### config.mk
export PLATFORM = asap7
export DESIGN_NAME = serial_ripple_subtractor
export DESIGN_NICKNAME = d
export VERILOG_FILES = /design/src/rtl/serial_sub_pkg.sv /design/src/rtl/full_subtractor.sv /design/src/rtl/serial_ripple_subtractor.sv
export SDC_FILE = /design/constraint.sdc
export NUM_CORES = 1
export LEC_CHECK = 0
export ABC_CLOCK_PERIOD_IN_PS = 230
export BUFFER_PORTS_ARGS = -buffer_cell BUFx4_ASAP7_75t_R
export CELL_PAD_IN_SITES_DETAIL_PLACEMENT = 2
export CELL_PAD_IN_SITES_GLOBAL_PLACEMENT = 2
export CORE_UTILIZATION = 38
export CORNER = BC
export DETAILED_ROUTE_END_ITERATION = 8
export PLACE_DENSITY = 0.91
export SYNTH_ARGS = -nofsm -noshare
export SYNTH_HDL_FRONTEND = slang
export SYNTH_HIERARCHICAL = 1
export SYNTH_MINIMUM_KEEP_SIZE = 0
export SYNTH_SLANG_ARGS = --single-unit
### constraint.sdc
# times in ps, capacitances in fF
create_clock -name clk -period 230 [get_ports clk]
set_clock_uncertainty 5 [all_clocks]
set_input_delay 46 -clock clk [delete_from_list [all_inputs] [get_ports clk]]
set_output_delay 46 -clock clk [all_outputs]
set_load 0.5 [all_outputs]
### src/rtl/serial_sub_pkg.sv
// Shared types and helpers for the bit-serial subtractor.
package serial_sub_pkg;

  typedef enum logic [1:0] {
    IDLE = 2'd0,
    RUN  = 2'd1,
    DONE = 2'd2
  } state_t;

  function automatic int cnt_width(input int w);
    return (w < 2) ? 1 : $clog2(w);
  endfunction

endpackage

### src/rtl/full_subtractor.sv
// One-bit full-subtractor cell; purely combinational, no backpressure.
module full_subtractor (
  input  logic x,
  input  logic y,
  input  logic bi,
  output logic d,
  output logic bo
);

  assign d  = x ^ y ^ bi;
  assign bo = (~x & y) | (~(x ^ y) & bi);

endmodule

### src/rtl/serial_ripple_subtractor.sv
// Bit-serial a - b - bin, LSB first; out_valid WIDTH edges after accept, held until out_ready.
// Single operation in flight, in_ready low while busy; SERIAL_SUB_OVF_EN adds a signed-overflow flag.
module serial_ripple_subtractor
  import serial_sub_pkg::*;
#(
  parameter int WIDTH = 8
) (
  input  logic             clk,
  input  logic             rst,
  input  logic             in_valid,
  output logic             in_ready,
  input  logic [WIDTH-1:0] a,
  input  logic [WIDTH-1:0] b,
  input  logic             bin,
  output logic             out_valid,
  input  logic             out_ready,
  output logic [WIDTH-1:0] diff,
  output logic             bout
`ifdef SERIAL_SUB_OVF_EN
  ,
  output logic             ovf
`endif
);

  localparam int CW = cnt_width(WIDTH);
  localparam logic [CW-1:0] LAST = CW'(WIDTH - 1);

  state_t           state;
  logic [WIDTH-1:0] a_sr;
  logic [WIDTH-1:0] b_sr;
  logic [WIDTH-1:0] res;
  logic             br;
  logic [CW-1:0]    cnt;
  logic             d_bit;
  logic             bo_bit;

  full_subtractor u_fs (
    .x  (a_sr[0]),
    .y  (b_sr[0]),
    .bi (br),
    .d  (d_bit),
    .bo (bo_bit)
  );

  assign in_ready  = (state == IDLE) && !rst;
  assign out_valid = (state == DONE);

  // res is a scratch shift register; diff only updates on the final bit so it stays stable outside DONE.
  always_ff @(posedge clk or posedge rst) begin
    if (rst) begin
      state <= IDLE;
      a_sr  <= '0;
      b_sr  <= '0;
      res   <= '0;
      br    <= 1'b0;
      cnt   <= '0;
      diff  <= '0;
      bout  <= 1'b0;
`ifdef SERIAL_SUB_OVF_EN
      ovf   <= 1'b0;
`endif
    end else begin
      case (state)
        IDLE: begin
          if (in_valid) begin
            a_sr  <= a;
            b_sr  <= b;
            br    <= bin;
            cnt   <= '0;
            state <= RUN;
          end
        end
        RUN: begin
          res  <= {d_bit, res[WIDTH-1:1]};
          br   <= bo_bit;
          a_sr <= a_sr >> 1;
          b_sr <= b_sr >> 1;
          cnt  <= cnt + CW'(1);
          if (cnt == LAST) begin
            state <= DONE;
            diff  <= {d_bit, res[WIDTH-1:1]};
            bout  <= bo_bit;
`ifdef SERIAL_SUB_OVF_EN
            // br is the borrow into the MSB stage here.
            ovf   <= br ^ bo_bit;
`endif
          end
        end
        DONE: begin
          if (out_ready) state <= IDLE;
        end
        default: state <= IDLE;
      endcase
    end
  end

endmodule

==> results.cfg <==
[clock_tree]
clk_pin_slew_worst_paths_ps = 24
hold_buffers = 0
clk_latency_ps = 38
cts_buffer_depth = 2
htree_levels = 2
cts_tree = built
post_cts_resized = 0
root_buffer = BUFx2
post_cts.repair.setup_buffers = 0
clock_sinks = 38
cts_buffers = 5

[timing]
hold_violations = 0
relSlewSlack = 0.734
fin_crit_sh = 0.974
fmax_mhz = 4460
period_needed_ps = 224
rsz0062_at_grt = false
worst_slack_ps = 5.91
worst_pin_slew_ps = 85.2
fin_tns_setup_ps = 0
setup_viol = 0
maxSlewViolCount = 0
holdWs_ps = 20.9

[finish]
fill_cells = 467
finalNetCount = 280
final_cells = 320
area_growth_syn_to_layout_pct = 24.0
antennaDiodeCount = 0
layout-drive-gt1-share = 0.329

[floorplan]
dieHeight_microns = 10.5
die_w_microns = 10.5
fp.dieArea_sq_um = 111
std_cell_rows = 31
top_level_ports = 32
core_sq_um = 71.0
start_util = 0.389

[pwr]
vdd_drop_max_uv = 6210
design_power_total_w = 0.00135
p_leak_nw = 15.9
power_density_nw_per_um2 = 39300

[synth]
ys_top_cells_by_area = DFFASRHQNx1 (52%), AOI21x1 (8.4%), OA211x2 (5.9%)
ys_seq_area_frac = 0.522
avgSynthCellArea_sq_um = 0.147
synth-seq-cells = 38
yosysUniqueCellTypes = 22
yosysTopAreaCellShare = 0.522
yosys_warnings = 33
netlist_area_sq_um = 27.6
synth_ff_type = DFFASRHQNx1
synthCells = 188
async_flop_share = 1.00
synth.largest_area_cell = DFFASRHQNx1

[setup_path]
end_kind = primary output
required_ps = 179
cp_max_fo = 18
crit_type = reg2out
cp-start-kind = flip-flop
reg2reg_slack_ps = 40
cp.arrival_ps = 173

[grt]
grt_pass1_wl_microns = 890
overflow = 0
grt_pass1_vias = 1903
groute.usage.overall = 0.0634
grt_max_degree = 39

[flow_run]
maxCapViolCount = 0

[routing]
post-route-drc-count = 0
wl_per_cell_microns = 1.71
firstDrtPassIters = 3
postRouteAntennaNets = 0
vias = 1862
drt-vias-per-instance = 5.82
routed_wirelength_microns = 546
drt_iter0_drc = 32

[placement]
dp_cells = 313
dp_hpwl_microns = 405
gp_congestion = 0.520
place_ws_ps = 43.1
io_buffers = 31

[worst_hold_path]
min_path_type = in2reg

[status]
status = finished clean
-- kinds of logic (layout without fill, tap and decap cells) --
logic type | Yosys count | after routing | share of synthesized area
AO/OA/AOI/OAI | 57 | 57 | 0.229
buffers and inverters | 47 | 80 | 0.0982
AND/OR/NAND/NOR | 44 | 44 | 0.143
flip-flops | 38 | 38 | 0.522
adder cells (fa/ha/maj) | 1 | 1 | 0.00739
other | 1 | 38 | 0.00158
-- metal layers --
layer  wire, microns  vias to the layer above  global-route usage
M1                 -                      715                   -
M2               209                     1051               0.136
M3               289                       77               0.134
M4                35                       19              0.0246
M6                 0                        0                   0
M7                 0                        -                   0
M5                11                        0              0.0122
-- worst paths after layout --
| kind | from | end | cells after the start |
|---|---|---|---|
| setup / recovery | state[1] | out_valid | 3 |
| hold / removal | b[7] | b_sr[7] | 2 |
| setup reg to reg | state[0] | diff[1] | 4 |
| hold reg to reg | a_sr[1] | a_sr[1] | 1 |
| max in group asynchronous | rst | b_sr[2] | 3 |
| min in group asynchronous | rst | a_sr[3] | 3 |
-- cells in the mapped netlist (4+ instances only) --
| master | instances |
|---|---|
| AND2x2 | 5 |
| AND3x1 | 8 |
| AO21x1 | 4 |
| AOI21x1 | 20 |
| BUFx2 | 6 |
| BUFx3 | 4 |
| DFFASRHQNx1 | 38 |
| INVx1 | 31 |
| NAND2x1 | 11 |
| OA211x2 | 14 |
| OA21x2 | 15 |
| OR3x1 | 16 |
-- through the flow --
stage | area, sq um | utilization
6_report | 34.2 | 0.483
5_1_grt | 34.2 | 0.483
4_1_cts | 34.2 | 0.483
3_5_place_dp | 33.7 | 0.475
3_3_place_gp | 33.7 | 0.475
2_1_floorplan | 29.2 | -
-- cells in the final DEF (no fill, tap or decap), types with 3 or more instances in the layout --
cell	count
AOI21x1	20
NAND2x1	11
AND2x2	5
AO21x1	4
OR3x1	16
BUFx4	31
BUFx3	7
OA211x2	14
TIEHIx1	38
AND3x1	8
DFFASRHQNx1	38
OA21x2	15
BUFx2	7
INVx1	31
INVx3	3
-- flip-flops by register name (all words and copies together) (netlist names) --
signal / flops
diff: 8
bout: 1
cnt: 3
res: 7
b_sr: 8
a_sr: 8
state: 2
br: 1
-- power by group --
group / switching [W] / internal, W
clock: 0.0000784 / 0.0000405
sequential: 0.000102 / 0.000430
combinational: 0.000322 / 0.000373
total: 0.000502 / 0.000844
-- worst max-delay path, stage by stage, from the launching register on --
cell and delay (ps):
DFFASRHQNx1 64, INVx3 27, AND2x2 25, BUFx4 18
-- area by class of cell --
cell class	count	area [sq um]	area share
inverters	35	1.63	0.0477
flip-flops and latches	38	14.4	0.421
tie cells	38	1.66	0.0485
repair buffers	38	3.78	0.110
well taps	62	1.81	0.0528
clock buffers	7	0.510	0.0149
multi-input cells	102	10.5	0.305
Note: power is estimated with default switching activity, not from simulation.
